**src/rtl/serial_frame_parity.sv**
```systemverilog
// Serial-to-parallel framer: packs FRAME_LEN serial bits (first bit in MSB),
// emits the frame with even/odd parity and a one-cycle valid, and counts frames.
module serial_frame_parity #(
  parameter int FRAME_LEN = 3,
  parameter bit ODD       = 1'b0,
  parameter int CNT_W     = 8,
  localparam int IDX_W    = $clog2(FRAME_LEN)
) (
  input  logic                 clk,
  input  logic                 rst_n,
  input  logic                 dat,
  input  logic                 dat_en,
  input  logic                 sync,
  output logic [FRAME_LEN-1:0] frame_out,
  output logic                 par_out,
  output logic                 out_vld,
  output logic [IDX_W-1:0]     bit_idx,
  output logic [CNT_W-1:0]     frame_cnt
);

  localparam logic [IDX_W-1:0] LAST_IDX = IDX_W'(FRAME_LEN - 1);

  // Only the FRAME_LEN-1 most recent bits are stored; the incoming bit
  // completes the word in sh_next.
  logic [FRAME_LEN-2:0] sh;
  logic                 acc;
  logic [FRAME_LEN-1:0] sh_next;

  assign sh_next = {sh, dat};

  always_ff @(posedge clk) begin
    if (!rst_n) begin
      sh        <= '0;
      acc       <= 1'b0;
      bit_idx   <= '0;
      frame_out <= '0;
      par_out   <= 1'b0;
      out_vld   <= 1'b0;
      frame_cnt <= '0;
    end else begin
      out_vld <= 1'b0;
      if (sync) begin
        // A bit accepted with sync starts a new frame and never completes one.
        if (dat_en) begin
          sh      <= sh_next[FRAME_LEN-2:0];
          acc     <= dat;
          bit_idx <= IDX_W'(1);
        end else begin
          acc     <= 1'b0;
          bit_idx <= '0;
        end
      end else if (dat_en) begin
        sh <= sh_next[FRAME_LEN-2:0];
        if (bit_idx == LAST_IDX) begin
          frame_out <= sh_next;
          par_out   <= acc ^ dat ^ ODD;
          out_vld   <= 1'b1;
          frame_cnt <= frame_cnt + CNT_W'(1);
          bit_idx   <= '0;
          acc       <= 1'b0;
        end else begin
          acc     <= acc ^ dat;
          bit_idx <= bit_idx + IDX_W'(1);
        end
      end
    end
  end

endmodule

```
**config.mk**
```make
export PLATFORM = ihp-sg13g2
export DESIGN_NAME = serial_frame_parity
export DESIGN_NICKNAME = d
export VERILOG_FILES = /design/src/rtl/serial_frame_parity.sv
export SDC_FILE = /design/constraint.sdc
export NUM_CORES = 1
export LEC_CHECK = 0
export ABC_CLOCK_PERIOD_IN_PS = 2100
export BUFFER_PORTS_ARGS = -buffer_cell sg13g2_buf_4
export CAP_MARGIN = 20
export CELL_PAD_IN_SITES_DETAIL_PLACEMENT = 0
export CELL_PAD_IN_SITES_GLOBAL_PLACEMENT = 2
export CORE_UTILIZATION = 36
export DETAILED_ROUTE_END_ITERATION = 16
export PLACE_DENSITY_LB_ADDON = 0.3
export SYNTH_ARGS = -nofsm -noshare
export SYNTH_HDL_FRONTEND = slang
export SYNTH_SLANG_ARGS = --single-unit
```
**constraint.sdc**
```tcl
create_clock -name clk -period 2.1 [get_ports clk]
set_input_delay 0.21 -clock clk [delete_from_list [all_inputs] [get_ports clk]]
set_output_delay 0.21 -clock clk [all_outputs]
set_load 0.005 [all_outputs]
```
=== Word-level counts from Yosys, hierarchy flattened ===
Index checks and enable logic that the tools add are counted.

* Add/sub/neg operators: 2
* Equal/unequal tests: 1
* Muxes and demuxes: 9
* Bitwise operators: 4
* Reductions and logical operators: 3

{| class="wikitable"
|+ Operators by type and width
! kind !! count
|-
| $add A8 B1 Y8 const B || 1
|-
| $mux W1 || 6
|-
| $mux W2 || 3
|-
| $not A1 Y1 || 3
|-
| $reduce_and A3 Y1 || 1
|-
| $reduce_or A3 Y1 || 1
|-
| $add A2 B1 Y2 const B || 1
|-
| $eq A2 B2 Y1 const B || 1
|-
| $reduce_bool A2 Y1 || 1
|-
| $xor A1 B1 Y1 || 1
|}

* Flip-flop bits (word level): 18
* Input port bits: 5
* Output and inout bits: 15

=== Longest topological paths before layout ===
Gate-level depths: netlist of run 1.

* Depth in word-level cells: 4
* Mapped depth: 5
* Mapped depth without buffers: 4

=== Worst setup path before layout of run 1 ===
OpenSTA, ideal clock, no wires.

* Path kind: reg-to-reg
* From: register bit_idx[0]
* To: register frame_cnt[6]
* Arrival: 734 ps
* Required time: 1976 ps
* Setup slack: 1242 ps
* Cell stages (with the launch flop): 6
* Clock period less this slack: 858 ps
* Cell sequence: dfrbpq_1 -> or2_1 -> buf_4 -> nor4_1 -> xnor2_1 -> nor2_1

* Cells in the longest elaborated chain, start to end: 2

{| class="wikitable"
|+ RTL lines
! element !! RTL line !! text
|-
| from (decl) || 17 || <nowiki>output logic [IDX_W-1:0] bit_idx,</nowiki>
|-
| from (signal assigned) || 63 || <nowiki>bit_idx <= bit_idx + IDX_W'(1);</nowiki>
|-
| $eq A2 B2 Y1 || 54 || <nowiki>if (bit_idx == LAST_IDX) begin</nowiki>
|-
| $reduce_and A3 Y1 (no source line) || n/a ||
|-
| to (signal assigned) || 58 || <nowiki>frame_cnt <= frame_cnt + CNT_W'(1);</nowiki>
|-
| to (decl) || 18 || <nowiki>output logic [CNT_W-1:0] frame_cnt</nowiki>
|}

Every way passes these cells.
A chain may end at the register's enable or synchronous reset.

=== Final worst setup path of run 1 ===
Ends and elaborated chain as after synthesis.

==> flow_summary.json, run 1 <==
{
  "fin_tns_setup_ns": 0,
  "final.period_utilization": 0.514,
  "cts.clk_slew.worst_paths_ns": 0.06,
  "synthToLayoutAreaGrowth_pct": 28.6,
  "ys_seq_area_frac": 0.564,
  "dr.pass1.iters": 4,
  "place_inst": 125,
  "dp_hpwl_mm": 1.97,
  "grt_first_pass_wirelength_mm": 4.32,
  "yosysTopAreaCell": "dfrbpq_1",
  "cp.required_ns": 2.17,
  "post-route-drc-count": 0,
  "fillCellCount": 258,
  "grt_antenna_before_repair": 0,
  "start_kind": "flip-flop",
  "die_w_um": 101,
  "utilization": 0.479,
  "clk_latency_ns": 0.19,
  "core_um2": 4190,
  "critPathCaptureType": "flip-flop",
  "post_cts_resized": 0,
  "ff2ff_path_depth": 5,
  "reg2reg_to": "frame_cnt[6]",
  "slew_headroom": 0.913,
  "synth.distinct_cells": 23,
  "post-route-cell-area_um2": 2010,
  "portBuffers": 19,
  "htreeDepth": 2,
  "min_path_type": "in2reg",
  "worst_path_max_delay_cell": "dfrbpq_1",
  "post-route-min-period_ns": 1.08,
  "r2r_slack_ns": 1.02,
  "num_vias": 668,
  "setup_viol": 0,
  "grt_use_total": 0.0398,
  "place_area_um2": 1950,
  "cts_root_buf": "buf_2",
  "drt-initial-drc-count": 14,
  "maxCapViolations": 0,
  "ys_ff_latch": 18,
  "synthTopCellsByArea": "dfrbpq_1 (56%), xnor2_1 (5.6%), nor2_1 (5.1%)",
  "cts_buffer_depth": 2,
  "tightest_slew_ns": 0.219,
  "cp_max_fo": 6,
  "initial_utilization": 0.372,
  "synth_area_um2": 1560,
  "setup_ws_ns": 1.02,
  "slowest_delay_ns": 0.23,
  "arrival_ns": 1.15,
  "nWellTaps": 0,
  "hold_slack_ns": 0.163,
  "die-area_um2": 10200,
  "cts_tree": "done",
  "place_congestion": 0.484,
  "hold_path_depth": 2,
  "layout-drive-gt1-share": 0.205,
  "crit_path_cell_trace": "or2_1 > buf_1 > nor4_1 > xnor2_1 > nor2_1",
  "avgViaCountPerCell": 5.06,
  "holdCritStartpoint": "sync",
  "ant_nets": 0,
  "power_density_nw_per_um2": 311,
  "hold_buffers": 0,
  "grt_max_degree": 9,
  "holdPathEnd": "bit_idx[1]",
  "rsz0062_at_grt": "no",
  "timing_hold_violations_final": 0,
  "synth_area_per_cell_um2": 18.0,
  "cellLeakagePower_nw": 144,
  "postCtsSetupRepairBufs": 0,
  "peakVddDrop_v": 0.00289,
  "ioPinCount": 20,
  "drt-wirelength-per-cell_um": 19.3,
  "final_cells": 132,
  "nets": 137,
  "yosysTopAreaCellShare": 0.564,
  "numCtsBuffers": 5,
  "routed_wl_mm": 2.54,
  "status": "finished, final reports clean",
  "fp.dieH_um": 101,
  "grt_overflow_total": 0,
  "fin_skew_ns": 0.00603,
  "diodes": 0,
  "cts.sink_count": 18,
  "syn_inst": 87,
  "drv_fanout": 0,
  "dpl_worst_slack_ns": 0.990,
  "path_class": "reg2reg",
  "yosysWarnings": 1,
  "max_clock_freq_mhz": 926,
  "grt_pass1_vias": 751,
  "r2r-start": "bit_idx[0]",
  "row_count": 17,
  "power_uw": 624,
  "drv_slew": 0
}
==> worst max-delay path: cells and delay by family, from the launching register on <==
kind,cells,cell delay [ns]
flip-flops,1,0.23
buffers and inverters,1,0.14
XOR/XNOR,1,0.14
AND/OR/NAND/NOR,3,0.45
==> sequential cells by signal (all words and copies together), names as in the netlist <==
register / cells
frame_cnt: 8
frame_out: 3
bit_idx: 2
sh: 2
par_out: 1
out_vld: 1
acc: 1
==> worst max-delay path by stage <==
| stage | from | end | slack (ns) | cells after the start |
|---|---|---|---|---|
| after detailed placement | sync | frame_cnt[6] | 0.99 | 6 |
| after global placement | sync | frame_cnt[7] | 1.01 | 6 |
| after global routing | bit_idx[0] | frame_cnt[6] | 0.92 | 5 |
| final | bit_idx[0] | frame_cnt[6] | 1.02 | 5 |
| after CTS | bit_idx[0] | frame_cnt[6] | 1.01 | 5 |
| after floorplan | bit_idx[0] | frame_cnt[6] | 1.24 | 5 |
==> routing by layer <==
| metal | track usage | part of all wire | vias to the layer above | wire, um |
|---|---|---|---|---|
| Metal1 | - | - | 375 | - |
| Metal2 | 0.108 | 0.56 | 293 | 1420 |
| Metal3 | 0.0580 | 0.44 | 0 | 1130 |
| Metal5 | 0 | 0 | - | 0 |
| Metal4 | 0 | 0 | 0 | 0 |
==> cell usage after synthesis <==
master	number
and2_1	2
xor2_1	4
a21oi_1	6
nand3_1	2
mux2_2	1
dfrbpq_1	18
o21ai_1	4
nor2_2	1
buf_8	1
inv_1	3
nand2b_1	2
nor4_1	3
nand2_1	8
nand4_1	3
or2_1	1
nand3b_1	1
xnor2_1	6
buf_1	1
nor2_1	11
nand2_2	1
buf_4	1
nor3_1	6
tiehi	1
==> report_power, final <==
group | switching [mW] | total [mW] | internal [mW]
Sequential | 0.00281 | 0.469 | 0.466
Combinational | 0.0169 | 0.0289 | 0.0120
Clock | 0.0765 | 0.127 | 0.0502
==> logic make-up after synthesis <==
logic type,share of synthesized area
compound gates,0.0581
buf+inv,0.0395
xor+xnor,0.0929
flops,0.564
simple gates,0.228
other cells,0.00465
mux,0.0128
==> cell usage in the layout (no fill, tap or decap), drive strengths merged, types with 3 or more instances in the layout <==
cell    instances
dfrbpq         18
inv             5
a21oi           6
nand4           3
buf            29
xnor2           6
nor4            3
tiehi          18
o21ai           4
xor2            4
nor2           12
nor3            6
nand2           9
==> cell type report <==
class | count | area [um2] | share of cell area
inverters | 3 | 16.3 | 0.00813
clock buffers | 5 | 45.4 | 0.0226
repair buffers | 24 | 312 | 0.155
multi-input cells | 62 | 611 | 0.304
clock inverters | 2 | 10.9 | 0.00542
flip-flops and latches | 18 | 882 | 0.439
tie cells | 18 | 131 | 0.0650
(Power assumes the default switching activity.)
==> run 2, diff against run 1 <==
--- a/config.mk
+++ b/config.mk
@@ -5,12 +5,13 @@
 export SDC_FILE = /design/constraint.sdc
 export NUM_CORES = 1
 export LEC_CHECK = 0
-export ABC_CLOCK_PERIOD_IN_PS = 2100
+export ABC_AREA = 1
+export ABC_CLOCK_PERIOD_IN_PS = 1100
 export BUFFER_PORTS_ARGS = -buffer_cell sg13g2_buf_4
 export CAP_MARGIN = 20
 export CELL_PAD_IN_SITES_DETAIL_PLACEMENT = 0
 export CELL_PAD_IN_SITES_GLOBAL_PLACEMENT = 2
-export CORE_UTILIZATION = 36
+export CORE_UTILIZATION = 34
 export DETAILED_ROUTE_END_ITERATION = 16
 export PLACE_DENSITY_LB_ADDON = 0.3
 export SYNTH_ARGS = -nofsm -noshare
==> constraint.sdc (replaced) <==
create_clock -name clk -period 1.1 [get_ports clk]
set_input_delay 0.11 -clock clk [delete_from_list [all_inputs] [get_ports clk]]
set_output_delay 0.11 -clock clk [all_outputs]
set_load 0.005 [all_outputs]
==> run 2 against run 1 <==
Effect of this change:
- sequential share of layout area rose by 1.0 points
- final cell count grew 2.3%
- total power is 91% higher
- sequential cell count did not move
- via count fell by 3.7%
- clock skew about the same
- register-to-register slack got worse by 0.89 ns
- critical path type unchanged
- critical endpoint is now frame_cnt[7]
==> flow_summary.json, run 2 <==
{
  "hold_path_depth": 2,
  "drv_fanout": 0,
  "routed_wl_mm": 2.52,
  "numCtsBuffers": 5,
  "yosys-top-cells-count": "dfrbpq_1 (18), inv_1 (12), nand2_1 (10), nor2_1 (10)",
  "ff2ff_path_depth": 7,
  "clk_latency_ns": 0.19,
  "num_vias": 643,
  "critPathCaptureType": "flip-flop",
  "ys_ff_latch": 18,
  "layout-drive-gt1-share": 0.252,
  "avgViaCountPerCell": 4.76,
  "yosysTopAreaCellShare": 0.599,
  "cts_buffer_depth": 2,
  "dp_hpwl_mm": 1.96,
  "cp_max_fo": 4,
  "final.period_utilization": 0.883,
  "die-area_um2": 10200,
  "diodes": 0,
  "portBuffers": 19,
  "synth_area_per_cell_um2": 16.9,
  "fp.dieH_um": 101,
  "fin_tns_setup_ns": 0,
  "timing_hold_violations_final": 0,
  "slew_headroom": 0.928,
  "grt_overflow_total": 0,
  "fillCellCount": 276,
  "start_kind": "flip-flop",
  "fin_skew_ns": 0.00588,
  "maxCapViolations": 0,
  "cts_tree": "done",
  "dr.pass1.iters": 4,
  "post-route-drc-count": 0,
  "top_register": "frame_cnt",
  "initial_utilization": 0.351,
  "nWellTaps": 0,
  "post-route-min-period_ns": 0.971,
  "power_mw": 1.19,
  "ant_nets": 0,
  "cts.sink_count": 18,
  "yosysMostFrequentCell": "dfrbpq_1",
  "peakVddDrop_v": 0.00694,
  "layout_common_cells": "buf_4 (19), tiehi (18), dfrbpq_1 (17), inv_1 (14)",
  "power_density_nw_per_um2": 606,
  "status": "finished, final reports clean",
  "grt_first_pass_wirelength_mm": 4.16,
  "place_congestion": 0.474,
  "row_count": 17,
  "path_class": "reg2reg",
  "ys_seq_area_frac": 0.599,
  "holdPathEnd": "bit_idx[1]",
  "syn_inst": 87,
  "rsz0062_at_grt": "no",
  "synthTopCellsByArea": "dfrbpq_1 (60%), nand2_1 (4.9%), nor2_1 (4.9%)",
  "ff_latch_area_um2": 884,
  "r2r-start": "bit_idx[1]",
  "synth_area_um2": 1470,
  "grt_use_total": 0.0403,
  "grt_pass1_vias": 726,
  "core_um2": 4190,
  "yosysWarnings": 1,
  "grt_antenna_before_repair": 0,
  "cellLeakagePower_nw": 144,
  "max_clock_freq_mhz": 1030,
  "cp.required_ns": 1.18,
  "holdCritStartpoint": "sync",
  "drt-wirelength-per-cell_um": 18.7,
  "yosysTopAreaCell": "dfrbpq_1",
  "arrival_ns": 1.05,
  "setup_viol": 0,
  "final_common_cell": "buf_4",
  "min_path_type": "in2reg",
  "cts.clk_slew.worst_paths_ns": 0.06,
  "drv_slew": 0,
  "ioPinCount": 20,
  "cts_root_buf": "buf_2",
  "die_w_um": 101,
  "reg2reg_to": "frame_cnt[7]",
  "drt-initial-drc-count": 41,
  "grt_max_degree": 9,
  "htreeDepth": 2,
  "tightest_slew_ns": 0.181,
  "synth.distinct_cells": 22,
  "nets": 140,
  "multi_input_area_um2": 506,
  "synthToLayoutAreaGrowth_pct": 33.7,
  "ys_dominant_reg_cell": "dfrbpq_1",
  "largest_reg_flops": 8,
  "r2r_slack_ns": 0.13,
  "largestRegisters": "frame_cnt (8), frame_out (3)"
}
==> run 2: timing repair <==
action | in CTS | in global routing
endpoints found under the setup margin | 0 | 2
setup buffers | 0 | 2
resized for setup | 0 | 1
hold buffers | 0 | 0
==> run 2: cell families (layout without fill, tap and decap cells) <==
group	Yosys count	count (layout)	share of synthesized area
AO/OA/AOI/OAI	12	12	0.0777
other	1	18	0.00493
flip-flops	18	18	0.599
AND/OR/NAND/NOR	41	41	0.247
XOR/XNOR	2	2	0.0197
buffers and inverters	13	44	0.0518
==> run 2: power breakdown <==
part,total [mW],switching [mW],internal (mW)
combinational,0.0513,0.0310,0.0204
clock,0.242,0.146,0.0958
sequential,0.898,0.00555,0.892
==> run 2: layout make-up <==
| class | instances | area share |
|---|---|---|
| clock buffer | 5 | 0.0231 |
| clock inverter | 2 | 0.00554 |
| inverter | 13 | 0.0387 |
| multi-input combinational | 55 | 0.257 |
| sequential | 18 | 0.449 |
| tie | 18 | 0.0664 |
| timing repair buffer | 24 | 0.160 |
==> run 2: worst max path at each step <==
stage	slack [ns]	to	depth (start not counted)	from
final	0.13	frame_cnt[7]	7	bit_idx[1]
after global routing	0.04	frame_cnt[7]	7	bit_idx[1]
after CTS	0.06	frame_cnt[7]	7	bit_idx[1]
after detailed placement	0.09	frame_cnt[7]	7	bit_idx[1]
after global placement	0.14	frame_cnt[7]	7	bit_idx[1]
after floorplan	0.19	frame_cnt[7]	7	bit_idx[1]
==> run 2: routing by layer <==
metal	vias to the layer above	share of wire	routed length (um)	GRT usage
Metal5	-	0	0	0
Metal3	6	0.45	1130	0.0612
Metal4	0	0.0048	12	0
Metal1	370	-	-	-
Metal2	267	0.55	1380	0.106
==> run 2: critical path: stages (launching register included) <==
cell	delay (ns)
dfrbpq_2	0.22
inv_1	0.04
nor2_2	0.07
nand2_2	0.06
nor3_2	0.16
nand3_1	0.16
nand2b_2	0.05
nor2b_2	0.09
==> run 2: through the flow <==
| stage | setup WS (ns) | area, um2 | std cells | utilization | hold WS, ns |
|---|---|---|---|---|---|
| 2_1_floorplan | 0.195 | 1590 | 104 | - | 0.170 |
| 5_1_grt | 0.0411 | 1970 | 135 | 0.469 | 0.0411 |
| 3_5_place_dp | 0.0852 | 1890 | 126 | 0.451 | 0.269 |
| 3_3_place_gp | 0.136 | 1890 | 126 | 0.451 | 0.266 |
| 6_report | 0.129 | 1970 | 135 | 0.469 | 0.0639 |
| 4_1_cts | 0.0632 | 1950 | 133 | 0.465 | 0.0536 |
==> run 3, diff against run 2 <==
--- a/config.mk
+++ b/config.mk
@@ -6,12 +6,12 @@
 export NUM_CORES = 1
 export LEC_CHECK = 0
 export ABC_AREA = 1
-export ABC_CLOCK_PERIOD_IN_PS = 1100
+export ABC_CLOCK_PERIOD_IN_PS = 1200
 export BUFFER_PORTS_ARGS = -buffer_cell sg13g2_buf_4
 export CAP_MARGIN = 20
 export CELL_PAD_IN_SITES_DETAIL_PLACEMENT = 0
 export CELL_PAD_IN_SITES_GLOBAL_PLACEMENT = 2
-export CORE_UTILIZATION = 34
+export CORE_UTILIZATION = 36
 export DETAILED_ROUTE_END_ITERATION = 16
 export PLACE_DENSITY_LB_ADDON = 0.3
 export SYNTH_ARGS = -nofsm -noshare
==> constraint.sdc (replaced) <==
create_clock -name clk -period 1.2 [get_ports clk]
set_input_delay 0.12 -clock clk [delete_from_list [all_inputs] [get_ports clk]]
set_output_delay 0.12 -clock clk [all_outputs]
set_load 0.005 [all_outputs]
==> run 3 against run 2 <==
Effect of this change:
- setup slack improved by 0.029 ns
- core utilization grew 3.6 points
- sequential power is 8.5% lower
- global-route usage grew 0.13 points
- critical path depth is the same
- total power is 8.0% lower
- routed wire length decreased by 3.9%
- critical path type unchanged
==> flow_summary.json, run 3 (synthesis gave the netlist of run 2 again) <==
{
  "core_um2": 3830,
  "drt-initial-drc-count": 24,
  "top_register": "frame_cnt",
  "cellLeakagePower_nw": 127,
  "drv_fanout": 0,
  "fillCellCount": 232,
  "hold_path_depth": 2,
  "post_cts_resized": 0,
  "post-route-min-period_ns": 1.04,
  "num_vias": 631,
  "clk_latency_ns": 0.20,
  "grt_pass1_vias": 681,
  "largest_reg_flops": 8,
  "final_common_cell": "buf_4",
  "layout_common_cells": "buf_4 (19), dfrbpq_1 (18), tiehi (18), inv_1 (14)",
  "place_congestion": 0.472,
  "grt_antenna_before_repair": 0,
  "ant_nets": 0,
  "ioPinCount": 20,
  "drv_slew": 0,
  "setup_viol": 0,
  "row_count": 16,
  "setup_ws_ns": 0.158,
  "ff2ff_path_depth": 7,
  "cts_tree": "done",
  "slew_headroom": 0.916,
  "max_clock_freq_mhz": 959,
  "critPathCaptureType": "flip-flop",
  "initial_utilization": 0.384,
  "arrival_ns": 1.13,
  "grt_max_degree": 9,
  "post-route-drc-count": 0,
  "nWellTaps": 0,
  "metal3_length_mm": 1.10,
  "cts_root_buf": "buf_2",
  "dp_hpwl_mm": 1.90,
  "peakVddDrop_v": 0.00333,
  "dr.pass1.iters": 4,
  "drt-wirelength-per-cell_um": 18.5,
  "min_path_type": "in2reg",
  "dpl_worst_slack_ns": 0.196,
  "layout-drive-gt1-share": 0.244,
  "power_density_nw_per_um2": 567,
  "die-area_um2": 9790,
  "wirelength_metal2_mm": 1.30,
  "fin_tns_setup_ns": 0,
  "routed_wl_mm": 2.42,
  "diodes": 0,
  "postCtsSetupRepairBufs": 0,
  "rsz0062_at_grt": "no",
  "status": "finished, final reports clean",
  "fin_skew_ns": 0.00790,
  "cts.sink_count": 18,
  "avgViaCountPerCell": 4.82,
  "timing_hold_violations_final": 0,
  "holdPathEnd": "bit_idx[1]",
  "cts.clk_slew.worst_paths_ns": 0.06,
  "nets": 136,
  "r2r-start": "bit_idx[1]",
  "cp_max_fo": 5,
  "grt_overflow_total": 0,
  "hold_buffers": 0,
  "htreeDepth": 2,
  "final.period_utilization": 0.869,
  "largestRegisters": "frame_cnt (8), frame_out (3)",
  "die_w_um": 98.9,
  "grt_first_pass_wirelength_mm": 4.10,
  "holdCritStartpoint": "sync",
  "numCtsBuffers": 5,
  "grt_use_total": 0.0416,
  "start_kind": "flip-flop",
  "wl_metal4_um": 27,
  "r2r_slack_ns": 0.16,
  "tightest_slew_ns": 0.211,
  "cts_buffer_depth": 2,
  "portBuffers": 19,
  "reg2reg_to": "frame_cnt[7]",
  "synthToLayoutAreaGrowth_pct": 31.4,
  "fp.dieH_um": 98.9,
  "path_class": "reg2reg",
  "cp.required_ns": 1.29,
  "maxCapViolations": 0
}
==> run 3: cell types whose count changed in the layout (fill, tap and decap cells not counted) <==
cell | previous run | this run
dfrbpq_2 | 1 | 0
dfrbpq_1 | 17 | 18
buf_2 | 6 | 5
buf_1 | 4 | 1
==> run 3: per-stage QoR <==
stage,cell area [um2],utilization,hold WS [ns],cells,power [mW]
finish,1930,0.505,0.0723,131,1.10
global route,1930,0.505,0.0535,131,1.13
CTS,1930,0.505,0.0657,131,1.11
detailed placement,1880,0.490,0.278,124,0.882
global placement,1880,0.490,0.279,124,0.882
floorplan,1590,-,0.180,104,0.858
==> run 3: layer usage <==
| layer | vias to the layer above | track usage | part of all wire |
|---|---|---|---|
| Metal5 | - | 0 | 0 |
| Metal4 | 0 | 0 | 0.011 |
| Metal3 | 7 | 0.0682 | 0.45 |
| Metal2 | 257 | 0.102 | 0.54 |
| Metal1 | 367 | - | - |
==> run 3: area by class of cell <==
| class | count | area (um2) | area share |
|---|---|---|---|
| multi-input combinational | 55 | 506 | 0.262 |
| clock inverter | 2 | 10.9 | 0.00563 |
| clock buffer | 5 | 45.4 | 0.0235 |
| tie | 18 | 131 | 0.0675 |
| timing repair buffer | 20 | 283 | 0.146 |
| sequential | 18 | 882 | 0.456 |
| inverter | 13 | 76.2 | 0.0394 |
==> run 3: how the worst max path moves through the flow <==
stage                     startpoint  cells after the start            to  slack (ns)
after floorplan           bit_idx[1]                      7  frame_cnt[7]        0.29
after global placement    bit_idx[1]                      7  frame_cnt[7]        0.23
after detailed placement  bit_idx[1]                      7  frame_cnt[7]        0.20
after CTS                 bit_idx[1]                      7  frame_cnt[7]        0.17
after global routing      bit_idx[1]                      8  frame_cnt[6]        0.04
final                     bit_idx[1]                      7  frame_cnt[7]        0.16
==> run 3: power by group <==
part | switching, mW | total (mW) | internal (mW)
Clock | 0.139 | 0.227 | 0.0878
Combinational | 0.0285 | 0.0470 | 0.0185
Sequential | 0.00477 | 0.822 | 0.817
==> run 3: worst max-delay path: stages (launching register included) <==
cell and delay [ns]:
dfrbpq_1 0.23, inv_1 0.05, nor2_2 0.07, nand2_2 0.10, nor3_2 0.17, nand3_1 0.16
nand2b_2 0.05, nor2b_2 0.09
